[src/rtl/csa_seq_multiplier.sv]
// Sequential unsigned N x N multiplier: one 2N-bit carry-save adder folds in a
// partial product per cycle, then a single carry-propagate add resolves the result.

module carrysave_adder #(
  parameter int W = 16
) (
  input  logic [W-1:0] x,
  input  logic [W-1:0] y,
  input  logic [W-1:0] z,
  output logic [W-1:0] s,
  output logic [W-1:0] c
);
  assign s = x ^ y ^ z;
  assign c = (x & y) | (x & z) | (y & z);
endmodule

module csa_seq_multiplier #(
  parameter int N = 8
) (
  input  logic           clk,
  input  logic           rst,
  input  logic           in_valid,
  output logic           in_ready,
  input  logic [N-1:0]   a,
  input  logic [N-1:0]   b,
  output logic           out_valid,
  input  logic           out_ready,
  output logic [2*N-1:0] product,
  output logic           busy
);
  localparam int W  = 2 * N;
  localparam int IW = (N > 1) ? $clog2(N) : 1;

  typedef enum logic [1:0] {
    IDLE    = 2'd0,
    ACCUM   = 2'd1,
    RESOLVE = 2'd2,
    DONE    = 2'd3
  } state_t;

  state_t          state, state_nxt;
  logic [N-1:0]    a_r, b_r;
  logic [W-1:0]    sum_r, carry_r;
  logic [W-1:0]    carry_sh, pp, csa_s, csa_c;
  logic [IW-1:0]   idx;
  logic            last_idx;

  // Carry from bit W-1 falls off the top; exact because a*b < 2^W.
  assign carry_sh = {carry_r[W-2:0], 1'b0};
  assign pp       = b_r[idx] ? ({{N{1'b0}}, a_r} << idx) : '0;
  assign last_idx = (idx == IW'(N - 1));

  carrysave_adder #(.W(W)) u_csa (
    .x (sum_r),
    .y (carry_sh),
    .z (pp),
    .s (csa_s),
    .c (csa_c)
  );

  // NOTE: state registers use non-blocking (<=) so every flop samples
  // pre-edge values regardless of process evaluation order.
  always_ff @(posedge clk) begin
    if (rst) state <= IDLE;
    else     state <= state_nxt;
  end

  // NOTE: next state is defaulted before the case so no path leaves it
  // unassigned, which would otherwise infer a latch.
  always_comb begin
    state_nxt = state;
    unique case (state)
      IDLE:    if (in_valid)  state_nxt = ACCUM;
      ACCUM:   if (last_idx)  state_nxt = RESOLVE;
      RESOLVE:                state_nxt = DONE;
      DONE:    if (out_ready) state_nxt = IDLE;
      default:                state_nxt = IDLE;
    endcase
  end

  // NOTE: datapath registers are reset too, because product must read zero
  // after reset and an aborted operation must leave no residue behind.
  always_ff @(posedge clk) begin
    if (rst) begin
      a_r     <= '0;
      b_r     <= '0;
      sum_r   <= '0;
      carry_r <= '0;
      idx     <= '0;
      product <= '0;
    end else begin
      unique case (state)
        IDLE: begin
          if (in_valid) begin
            a_r     <= a;
            b_r     <= b;
            sum_r   <= '0;
            carry_r <= '0;
            idx     <= '0;
          end
        end
        ACCUM: begin
          sum_r   <= csa_s;
          carry_r <= csa_c;
          idx     <= idx + IW'(1);
        end
        RESOLVE: product <= sum_r + carry_sh;
        default: ;
      endcase
    end
  end

  assign in_ready  = (state == IDLE);
  assign out_valid = (state == DONE);
  assign busy      = (state == ACCUM) || (state == RESOLVE);

endmodule
[config.mk]
export PLATFORM = asap7
export DESIGN_NAME = csa_seq_multiplier
export DESIGN_NICKNAME = d
export VERILOG_FILES = /design/src/rtl/csa_seq_multiplier.sv
export SDC_FILE = /design/constraint.sdc
export NUM_CORES = 1
export LEC_CHECK = 0
export BUFFER_PORTS_ARGS = -buffer_cell BUFx4_ASAP7_75t_R
export CORE_ASPECT_RATIO = 0.8
export CORE_MARGIN = 0.75
export CORE_UTILIZATION = 55
export CORNER = TC
export CTS_BUF_LIST = BUFx8_ASAP7_75t_R BUFx16f_ASAP7_75t_R
export CTS_CLUSTER_DIAMETER = 15
export DETAILED_ROUTE_END_ITERATION = 10
export PLACE_DENSITY_LB_ADDON = 0.08
export SETUP_SLACK_MARGIN = 2.0
export SKIP_CTS_REPAIR_TIMING = 1
export SLEW_MARGIN = 20
export SYNTH_ARGS = -nofsm -noshare
export SYNTH_HDL_FRONTEND = slang
export SYNTH_SLANG_ARGS = --single-unit
[constraint.sdc]
# times in ps, capacitances in fF
create_clock -name clk -period 340 [get_ports clk]
set_clock_uncertainty 10 [all_clocks]
set_input_delay 34 -clock clk [delete_from_list [all_inputs] [get_ports clk]]
set_output_delay 34 -clock clk [all_outputs]
set_load 1 [all_outputs]
* After elaboration in Yosys (flattened, before gate mapping) *
Cells that the tools add are included.

word-level totals
  bits in registers = 68
  latch bits = 0
  memory bits (writable) = 0
  bits in read-only memories = 0
  output and inout bits = 19
  memories = 0

operators by class
  add/sub/neg operators = 2
  multiply operators = 0
  div/mod/pow operators = 0
  order comparisons = 1
  eq/ne operators = 7
  shifts and indexed selects = 1
  multiplexer cells = 12
  bitwise logic cells = 7
  reductions and logical operators = 6

operator list
  kind                                                         number
  AND 15 bit                                                   3
  2-to-1 mux 16 bit                                            2
  one-hot mux 16 bit (2 select lines)                          1
  XOR 16 bit                                                   2
  OR 15 bit                                                    2
  one-hot mux 15 bit (2 select lines)                          1
  adder 16 bit                                                 1
  << shifter 8 x 3 -> 16 bit                                   1
  one-hot mux 2 bit (4 select lines)                           1
  2-to-1 mux 2 bit                                             3
  one-hot mux 3 bit (2 select lines)                           1
  equality test 2 bit (second input constant)                  2
  less-than comparator 3 x 4 -> 1 bit (second input constant)  1
  != test 2 bit (second input constant)                        2
  AND reduction 2 bit                                          2
  adder 3 x 1 -> 3 bit (second input constant)                 1
  binary-select mux 1 bit (select 3 bit)                       1
  equality test 3 bit (second input constant)                  1
  2-to-1 mux 3 bit                                             1
  AND reduction 3 bit                                          1
  equality test 2 x 1 -> 1 bit (second input constant)         1
  zero test 2 bit                                              1
  != test 2 x 1 -> 1 bit (second input constant)               1
  nonzero test 2 bit                                           1
  2 further kinds                                              2

* Longest topological paths before layout *
Gate-level depths: netlist (run 1).

  depth after elaboration = 7
  depth in mapped cells = 8
  gate-level depth less buffers = 8

* By module *
A second synthesis (run 1) with hierarchy kept.

second synthesis, totals
  cells, all modules = 545
  area, all modules = 65.800 µm²

by module, submodules not included
  module              instances  cells an instance  area each (µm²)  seq. area each (µm²)
  csa_seq_multiplier  1          497                60.201           19.829
  carrysave_adder     1          48                 5.599            0.000

* Worst setup path before layout (run 1) *
No wires, ideal clock.

  kind = register to register
  start = register sum_r[1]
  end = register product[9]
  library setup time = 20.1 ps
  arrival time = 287.9 ps
  required time = 309.9 ps
  path slack = 22.0 ps
  cell stages (with the launch flop) = 9
  buffers on the path = 0
  period minus slack after synthesis = 318.0 ps
  path through = DFFHQNx1 OR2x2 FAx1 INVx1 AO221x1 AOI211x1 NOR2x1 XNOR2x2 OA211x2

on the way
  longest elaborated chain between the ends = 1

ends and longest elaborated chain
  item                    line  RTL
  from (decl)             43    logic [W-1:0] sum_r, carry_r;
  from (signal assigned)  103   sum_r <= csa_s;
  adder 16 bit            107   RESOLVE: product <= sum_r + carry_sh;
  to (signal assigned)    107
  to (decl)               28    output logic [2*N-1:0] product,

No other way between the ends.
A chain may end at the register's enable or synchronous reset.

* Worst setup path after layout (run 1) *
  start = register idx[1]
  end = register carry_r[8]

on the way
  longest elaborated chain between the ends = 7
  elaborated cells between the ends (all ways) = 9

ends and longest elaborated chain
  item                                    line  RTL
  from (decl)                             45    logic [IW-1:0] idx;
  from (signal assigned)                  105   idx <= idx + IW'(1);
  binary-select mux 1 bit (select 3 bit)  50    assign pp = b_r[idx] ? ({{N{1'b0}}, a_r} << idx) : '0;
  2-to-1 mux 1 bit (implied by the code)  50
  2-to-1 mux 16 bit *                     50
  AND 15 bit                              14    assign c = (x & y) | (x & z) | (y & z);
  OR 15 bit                               14
  OR 15 bit *                             14
  one-hot mux 15 bit (2 select lines) *   92    unique case (state)
  to (signal assigned)                    104   carry_r <= csa_c;
  to (decl)                               43

Mark *: on every way between the ends. The rest lies on a longest branch, timed or not. The select of a mux whose other input is x is not followed.

==> metrics.yaml, run 1 <==
status: "complete, no violations"
overflow: 0
gp_congestion: 0.5909
fin_ws_ps: 13.87
relSlewSlack: 0.6336
hold_viol: 0
h-tree-depth: 3
clock_path_buffers: 2
cts_root_buf: "BUFx8"
synth_cells: 570
nNetsFinal: 624
synth_area_per_cell_um2: 0.1268
mappedNetlistArea_um2: 72.26
whs_path_depth: 3
power_leakage_uw: 0.08043
max_freq_mhz: 3066
slew_viol_final: 0
dr.pass1.iters: 4
dr_wl_m4_um: 117
hold_path_end: "state[1]"
grt_first_pass_wirelength_um: 2338
rsz0062_at_grt: "no"
required_ps: 378
multi_input_area_um2: 45.42
hold_path.class: "input port to flop"
clkLatencyLatePin_ps: 54
track_usage: 0.1073
area_growth_pct: 9.908
synth_cell_type_count: 41
yosysWarnings: 1
finalNonFillerCells: 682
dr_wl_m3_um: 674
synthFlopType: "DFFHQNx1"
wl_per_cell_um: 2.097
route.detailed.drc: 0
worstPathMaxFanout: 12
diodes: 0
critPathKind: "flop to flop"
max_slew.worst_pin.slew_ps: 117.2
drt-total-wl_um: 1430
start_util: 0.5652
clock_sinks: 68
ys_ff_latch: 68
core_area_um2: 127.9
place_hpwl_um: 1074
cts_tree: "built"
crit_family: "compound AO/OA/AOI/OAI gates"
ant_nets: 0
ios: 39
period_needed_ps: 326.1
rows: 37
finalInstanceArea_um2: 79.42
reg2reg_slack_ps: 14
finalSetupViolations: 0
clkTransAtPathRegs_ps: 16
die-area_um2: 168.2
power.total_uw: 568.1
cp.depth: 7
cts_buffers: 9
cpPeakStageDelay_ps: 82
die_w_um: 14.31
regArea_um2: 19.84
cp_cell_sequence: "INVx3, BUFx3, AOI211x1, OR3x1, OA211x2, OA21x2, OA221x2"
drt-vias-per-instance: 7.848
portBuffers: 38
wl_m2_um: 610
post-route-period-util: 0.9592
cpMaxStageDelayCell: "DFFHQNx2"
fillers: 687
layout-drive-gt1-share: 0.4326
grt_max_degree: 34
dpl-instance-area_um2: 77.14
reg2reg_depth: 7
powerDensity_nw_per_um2: 7153
grt_pass1_vias: 4869
yosysSeqAreaShare: 0.2744
drv_cap: 0
path_buf_inv: 2
first_iter_violations: 149
pre_cts_slack_ps: -7.082
endpoint_kind: "flop"
r2r-start: "idx[1]"
cp-start-kind: "flop"
routed-via-count: 5352
vdd_drop_max_mv: 3.313
min_from: "out_ready"
dpl.cell_count: 666
syn-num-nets: 591
die_h_um: 11.75
rr_endpoint: "carry_r[8]"
async_flop_share: 0
critPathArrivalTime_ps: 365
## layer usage
layer / part of all wire / vias to the layer above / track usage
M7: 0 / - / 0
M6: 0 / 0 / 0
M5: 0.019 / 0 / 0.02432
M4: 0.082 / 28 / 0.02908
M3: 0.47 / 302 / 0.2093
M2: 0.43 / 2942 / 0.2593
M1: - / 2080 / -
## synthesized netlist by cell type (3+ instances only)
| library cell | number | share of area |
|---|---|---|
| DFFHQNx1 | 68 | 0.27 |
| INVx1 | 61 | 0.037 |
| OA211x2 | 48 | 0.077 |
| BUFx2 | 35 | 0.035 |
| AO21x1 | 32 | 0.039 |
| NAND2x1 | 32 | 0.039 |
| OA21x2 | 31 | 0.044 |
| OR3x1 | 28 | 0.034 |
| AOI21x1 | 20 | 0.032 |
| AND2x2 | 19 | 0.023 |
| XOR2x2 | 19 | 0.042 |
| OR4x1 | 18 | 0.025 |
| NOR2x1 | 15 | 0.018 |
| MAJx2 | 13 | 0.024 |
| OR2x2 | 13 | 0.016 |
| OAI21x1 | 12 | 0.019 |
| AND3x1 | 11 | 0.013 |
| AO211x2 | 10 | 0.032 |
| AOI211x1 | 8 | 0.019 |
| BUFx6f | 7 | 0.014 |
| OAI22x1 | 7 | 0.014 |
| XNOR2x1 | 7 | 0.017 |
| AND4x1 | 6 | 0.0085 |
| AO221x1 | 6 | 0.012 |
| BUFx3 | 6 | 0.0073 |
| XNOR2x2 | 6 | 0.013 |
| AO32x1 | 5 | 0.0081 |
| OA221x2 | 5 | 0.016 |
| OA22x2 | 3 | 0.0061 |
## kinds of logic after synthesis
kind of cell,synth area share
AND/OR/NAND/NOR,0.1909
buffers and inverters,0.09726
adder cells (fa/ha/maj),0.02643
flip-flops,0.2744
AO/OA/AOI/OAI,0.3386
XOR/XNOR,0.07244
## report_power, final
part           switching [uW]  internal [uW]  total (uW)
combinational            51.0           47.9        98.9
clock                    91.3            114         205
sequential               12.5            251         264
## registers in the layout, summed over array words and instances (netlist names)
signal   cells
carry_r     15
idx          3
b_r          8
product     16
a_r          8
state        2
sum_r       16
## cell usage in the layout (no fill, tap or decap), types with 3 or more instances in the layout
cell,count
AND2x2,19
AND3x1,11
AND4x1,6
AO211x2,10
AO21x1,31
AO221x1,6
AO32x1,5
AOI211x1,8
AOI21x1,20
BUFx3,30
BUFx4,38
BUFx6f,3
BUFx8,11
DFFHQNx1,67
INVx1,62
INVx3,5
MAJx2,13
NAND2x1,32
NOR2x1,15
OA211x2,48
OA21x2,31
OA221x2,5
OA22x2,3
OAI21x1,12
OAI22x1,7
OR2x2,13
OR3x1,28
OR4x1,18
XNOR2x1,7
XNOR2x2,6
XOR2x2,19
## worst max path at each step
stage                     slack [ps]         end     start
after global placement         0.006  carry_r[9]    idx[1]
after detailed placement          -7  carry_r[9]    idx[1]
final                             14  carry_r[8]    idx[1]
after global routing               5        busy  state[0]
after floorplan                   22  product[9]  sum_r[1]
after CTS                        -11  carry_r[9]    idx[1]
## through the flow
stage | hold slack [ps] | TNS, ps | util
floorplan | 42.35 | 0 | -
global placement | 47.94 | 0 | 0.6034
detailed placement | 48.70 | -7.082 | 0.6034
CTS | 4.732 | -12.50 | 0.6209
global route | 5.061 | 0 | 0.6212
finish | 6.602 | 0 | 0.6212
## final cells by class
cell class,count,area share
multi-input combinational,390,0.5719
inverter,63,0.03543
clock inverter,5,0.004039
sequential,68,0.2499
clock buffer,11,0.02423
tap,74,0.02717
timing repair buffer,71,0.08739
## worst reg2reg max path, stage delays in order, from the launching register on
cell	delay [ps]
DFFHQNx2	82
INVx3	23
BUFx3	35
AOI211x1	30
OR3x1	36
OA211x2	45
OA21x2	30
OA221x2	31
(Power assumes the default switching activity.)
==> run 2: changes to the inputs <==
==> constraint.sdc (replaced) <==
# times in ps, capacitances in fF
create_clock -name clk -period 340 [get_ports clk]
set_clock_uncertainty 10 [all_clocks]
set_input_delay 34 -clock clk [delete_from_list [all_inputs] [get_ports clk]]
set_output_delay 34 -clock clk [all_outputs]
set_load 2 [all_outputs]
==> metrics.yaml, run 2 (same netlist as run 1, synthesis figures left out) <==
wl_m2_um: 614  # was 610 um
p_clk_frac: 0.381  # was 0.361
cts_root_buf: "BUFx8"  # unchanged
hold_path.class: "input port to flop"  # unchanged
slew_viol_final: 0  # unchanged
seqPwrFrac: 0.452  # was 0.465
clock_path_buffers: 2  # unchanged
finalInstanceArea_um2: 79.34  # was 79.42 um^2
switching_power_uw: 155.1  # was 154.9 uW
required_ps: 378  # about the same
power_leakage_uw: 0.08013  # was 0.08043 uW
switching_share: 0.2647  # was 0.2727
grt_max_degree: 49  # was 34
die_h_um: 11.75  # unchanged
status: "complete, no violations"  # unchanged
ios: 39  # unchanged
first_iter_violations: 95  # was 149
r2r-start: "idx[1]"  # unchanged
min_from: "out_ready"  # unchanged
critPathArrivalTime_ps: 364  # was 365 ps
period_needed_ps: 325.9  # was 326.1 ps
hold_ws_ps: 5.045  # was 6.602 ps
overflow: 0  # unchanged
critPathKind: "flop to flop"  # unchanged
cts_buffers: 9  # unchanged
grt_first_pass_wirelength_um: 2333  # was 2338 um
cp-start-kind: "flop"  # unchanged
whs_path_depth: 3  # unchanged
dpl-instance-area_um2: 76.71  # was 77.14 um^2
clkTransAtPathRegs_ps: 16  # about the same
routed-via-count: 5228  # was 5352
place_hpwl_um: 1063  # was 1074 um
start_util: 0.5652  # unchanged
area_growth_pct: 9.807  # was 9.908%
rows: 37  # unchanged
drt-total-wl_um: 1441  # was 1430 um
dpl.cell_count: 661  # was 666
gp_congestion: 0.5653  # was 0.5909
max_freq_mhz: 3068  # was 3066 MHz
layout-drive-gt1-share: 0.4328  # was 0.4326
portBuffers: 38  # unchanged
hold_viol: 0  # unchanged
rsz0062_at_grt: "no"  # unchanged
die_w_um: 14.31  # unchanged
power.total_uw: 585.8  # was 568.1 uW
pwr-share-comb: 0.167  # was 0.174
cp_cell_sequence: "INVx3, BUFx3, AOI211x1, OR3x1, OA211x2, OA21x2, OA221x2"  # unchanged
vdd_drop_max_mv: 2.813  # was 3.313 mV
drt-vias-per-instance: 7.722  # was 7.848
worstPathMaxFanout: 12  # unchanged
drv_cap: 0  # unchanged
cpMaxStageDelayCell: "DFFHQNx2"  # unchanged
top_regs: "product (16), sum_r (16), carry_r (15)"  # unchanged
track_usage: 0.1080  # was 0.1073
ant_nets: 0  # unchanged
mostFrequentLayoutCells: "DFFHQNx1, INVx1, OA211x2"  # unchanged
h-tree-depth: 3  # unchanged
reg2reg_slack_ps: 14  # about the same
relSlewSlack: 0.7000  # was 0.6336
p_int_uw: 430.6  # was 413.1 uW
route.detailed.drc: 0  # unchanged
hold_path_end: "state[1]"  # unchanged
finalNonFillerCells: 677  # was 682
nNetsFinal: 619  # was 624
die-area_um2: 168.2  # unchanged
rr_endpoint: "carry_r[6]"  # was carry_r[8]
core_area_um2: 127.9  # unchanged
wl_per_cell_um: 2.129  # was 2.097 um
powerDensity_nw_per_um2: 7383  # was 7153 nW/um^2
diodes: 0  # unchanged
clkLatencyLatePin_ps: 54  # about the same
dr_wl_m3_um: 695  # was 674 um
finalSetupViolations: 0  # unchanged
max_slew.worst_pin.slew_ps: 95.99  # was 117.2 ps
utilization: 0.6206  # was 0.6212
crit_start: "idx[1]"  # unchanged
cpPeakStageDelay_ps: 83  # was 82 ps
endpoint_kind: "flop"  # unchanged
post-route-period-util: 0.9585  # was 0.9592
grt_pass1_vias: 4823  # was 4869
dr.pass1.iters: 4  # unchanged
clock_sinks: 68  # unchanged
dr_wl_m4_um: 104  # was 117 um
cts_tree: "built"  # unchanged
reg2reg_depth: 7  # unchanged
mostFrequentLayoutCell: "DFFHQNx1"  # unchanged
[run 2: worst max path at each step]
stage               cells past startpoint  slack (ps)         end
floorplan                               8          22  product[9]
global placement                        6           1  carry_r[9]
detailed placement                      6          -6  carry_r[9]
CTS                                     6          -9  carry_r[9]
global route                            7           6  carry_r[6]
finish                                  7          14  carry_r[6]
[run 2: routing by layer]
metal | part of all wire | up-vias | track usage
M1 | - | 2070 | -
M2 | 0.43 | 2875 | 0.2592
M3 | 0.48 | 249 | 0.2125
M4 | 0.072 | 34 | 0.03048
M5 | 0.018 | 0 | 0.02280
M6 | 0 | 0 | 0
M7 | 0 | - | 0
[run 2: stage by stage]
stage	TNS (ps)	setup slack [ps]
after CTS	-18.13	-9.009
final	0	14.10
after detailed placement	-5.698	-5.698
after global routing	0	5.927
after floorplan	0	21.98
after global placement	0	0.9547
[run 2: layout make-up]
cell class,count,area [um^2]
clock buffers,12,2.245
clock inverters,4,0.2333
fillers,672,48.51
inverters,63,2.814
multi-input cells,390,45.53
flip-flops and latches,68,19.86
well taps,74,2.158
repair buffers,66,6.503
[run 2: critical path, delay by kind of cell (launching register included)]
kind / cells / cell delay, ps
AOI/OAI and AO/OA: 4 / 132
buffers and inverters: 2 / 58
DFF: 1 / 83
and+or+nand+nor: 1 / 35
[run 2: power groups by stage]
stage	Clock [uW]	Combinational, uW	Sequential [uW]
global route	234	102	266
global placement	0	95.6	272
finish	223	97.8	265
detailed placement	0	97.2	272
floorplan	0	87.0	267
CTS	225	97.4	265
==> run 3: changes to the inputs <==
--- a/config.mk
+++ b/config.mk
@@ -8,7 +8,7 @@
 export BUFFER_PORTS_ARGS = -buffer_cell BUFx4_ASAP7_75t_R
 export CORE_ASPECT_RATIO = 0.8
 export CORE_MARGIN = 0.75
-export CORE_UTILIZATION = 55
+export CORE_UTILIZATION = 50
 export CORNER = TC
 export CTS_BUF_LIST = BUFx8_ASAP7_75t_R BUFx16f_ASAP7_75t_R
 export CTS_CLUSTER_DIAMETER = 15
==> metrics.yaml, run 3 (same netlist as run 1, synthesis figures left out) <==
ant_nets: 0  # unchanged
grt_max_degree: 34  # was 49
pre_cts_slack_ps: -15.79  # was -5.698 ps
wl_per_cell_um: 2.113  # was 2.129 um
max_freq_mhz: 3063  # was 3068 MHz
hold_viol: 0  # unchanged
relSlewSlack: 0.6961  # was 0.7000
core_area_um2: 141.0  # was 127.9 um^2
fin_ws_ps: 13.53  # was 14.10 ps
overflow: 0  # unchanged
period_needed_ps: 326.5  # was 325.9 ps
reg2reg_depth: 7  # unchanged
dr.pass1.iters: 3  # was 4
die-area_um2: 183.0  # was 168.2 um^2
cts_root_buf: "BUFx8"  # unchanged
vdd_drop_max_mv: 2.785  # was 2.813 mV
required_ps: 296  # was 378 ps
area_growth_pct: 9.303  # was 9.807%
dr_wl_m4_um: 107  # was 104 um
drt-vias-per-instance: 7.748  # was 7.722
layout-drive-gt1-share: 0.4276  # was 0.4328
cts_tree: "built"  # unchanged
mostFrequentLayoutCell: "DFFHQNx1"  # unchanged
clkTransAtPathRegs_ps: 15  # was 16 ps
clock_path_buffers: 2  # unchanged
die_h_um: 12.25  # was 11.75 um
grt_first_pass_wirelength_um: 2321  # was 2333 um
cpMaxStageDelayCell: "DFFHQNx2"  # unchanged
rsz0062_at_grt: "no"  # unchanged
power.total_uw: 570.3  # was 585.8 uW
top_usage_layer: "M2"  # unchanged
track_usage: 0.09881  # was 0.1080
utilization: 0.5601  # was 0.6206
first_iter_violations: 169  # was 95
ios: 39  # unchanged
drt-total-wl_um: 1435  # was 1441 um
place_hpwl_um: 1074  # was 1063 um
endpoint_kind: "output port"  # was flop
gp_congestion: 0.5869  # was 0.5653
h-tree-depth: 3  # unchanged
whs_path_depth: 3  # unchanged
path_buf_inv: 2  # unchanged
cts_buffers: 9  # unchanged
powerDensity_nw_per_um2: 7221  # was 7383 nW/um^2
drv_cap: 0  # unchanged
crit_family: "flip-flops"  # was compound AO/OA/AOI/OAI gates
clock_sinks: 68  # unchanged
hold_path_end: "state[1]"  # unchanged
wl_m2_um: 643  # was 614 um
finalSetupViolations: 0  # unchanged
min_from: "out_ready"  # unchanged
cp_cell_sequence: "NAND2x1, BUFx3, NAND2x1, BUFx4"  # was INVx3, BUFx3, AOI211x1, OR3x1, OA211x2, OA21x2, OA221x2
nNetsFinal: 618  # was 619
routed-via-count: 5261  # was 5228
rows: 39  # was 37
reg2reg_slack_ps: 18  # was 14 ps
critPathArrivalTime_ps: 282  # was 364 ps
slew_viol_final: 0  # unchanged
power_leakage_uw: 0.07936  # was 0.08013 uW
top_regs: "product (16), sum_r (16), carry_r (15)"  # unchanged
worstPathMaxFanout: 12  # unchanged
grtUsagem2: 0.2465  # was 0.2592
hold_path.class: "input port to flop"  # unchanged
mostFrequentLayoutCells: "DFFHQNx1, INVx1, OA211x2"  # unchanged
clkLatencyLatePin_ps: 54  # about the same
max_slew.worst_pin.slew_ps: 97.26  # was 95.99 ps
r2r-start: "idx[1]"  # unchanged
grt_pass1_vias: 4725  # was 4823
cpPeakStageDelay_ps: 85  # was 83 ps
die_w_um: 14.94  # was 14.31 um
dr_wl_m3_um: 667  # was 695 um
cp-start-kind: "flop"  # unchanged
crit_top_cell: "NAND2x1"
route.detailed.drc: 0  # unchanged
diodes: 0  # unchanged
portBuffers: 38  # unchanged
m3_usage: 0.1867  # was 0.2125
critPathKind: "flop to output port"  # was flop to flop
fillers: 727  # was 672
start_util: 0.5124  # was 0.5652
post-route-period-util: 0.9602  # was 0.9585
rr_endpoint: "sum_r[2]"  # was carry_r[6]
use_m4: 0.03053  # was 0.03048
status: "complete, no violations"  # unchanged
==> run 3: changes by cell type in the layout (fill, tap and decap cells not counted) <==
cell     previous run  this run
NAND2x1            30        31
BUFx16f             1         0
BUFx6f              3         1
BUFx3              25        26
INVx1              62        63
NAND2x2             2         1
INVx2               2         0
BUFx8              11        12
==> run 3: where the power goes <==
part / leakage, uW / internal (uW) / switching [uW] / total (uW)
clock: 0.00299 / 121 / 88.1 / 209
sequential: 0.0151 / 252 / 13.5 / 265
combinational: 0.0612 / 46.1 / 49.9 / 96.1
==> run 3: worst reg2reg max path, stage delays in order (launching register included) <==
cell and delay (ps):
DFFHQNx2 81, BUFx3 44, AND2x2 33, AO211x2 25, AO221x1 37, XOR2x2 33
OA211x2 33, AOI21x1 13
==> run 3: metal layers <==
| layer | share of wire | up-vias |
|---|---|---|
| M2 | 0.45 | 2875 |
| M6 | 0 | 0 |
| M5 | 0.012 | 2 |
| M7 | 0 | - |
| M3 | 0.46 | 278 |
| M1 | - | 2067 |
| M4 | 0.075 | 39 |
==> run 3: cell type report <==
type,count,area [um^2],area share
inverters,63,2.814,0.03563
flip-flops and latches,68,19.86,0.2514
repair buffers,65,6.299,0.07975
clock inverters,3,0.1604,0.002031
multi-input cells,390,45.48,0.5758
well taps,78,2.274,0.02880
clock buffers,12,2.100,0.02658
==> run 3: stage by stage <==
step	instances	instance area [um^2]	setup TNS (ps)	hold WS (ps)
3_3_place_gp	664	76.62	-7.889	48.00
2_1_floorplan	570	72.26	0	42.35
5_1_grt	679	78.98	0	6.297
4_1_cts	679	78.88	-53.75	6.146
3_5_place_dp	664	76.62	-29.82	47.91
6_report	679	78.98	0	6.174
==> run 3: worst max-delay path by stage <==
stage                     cells past startpoint         end  slack (ps)  startpoint
after global placement                        6  carry_r[9]          -8      idx[1]
after CTS                                     4        busy         -24    state[1]
after floorplan                               8  product[9]          22    sum_r[1]
after global routing                          4        busy           5    state[1]
final                                         4        busy          14    state[1]
after detailed placement                      6  carry_r[9]         -16      idx[1]
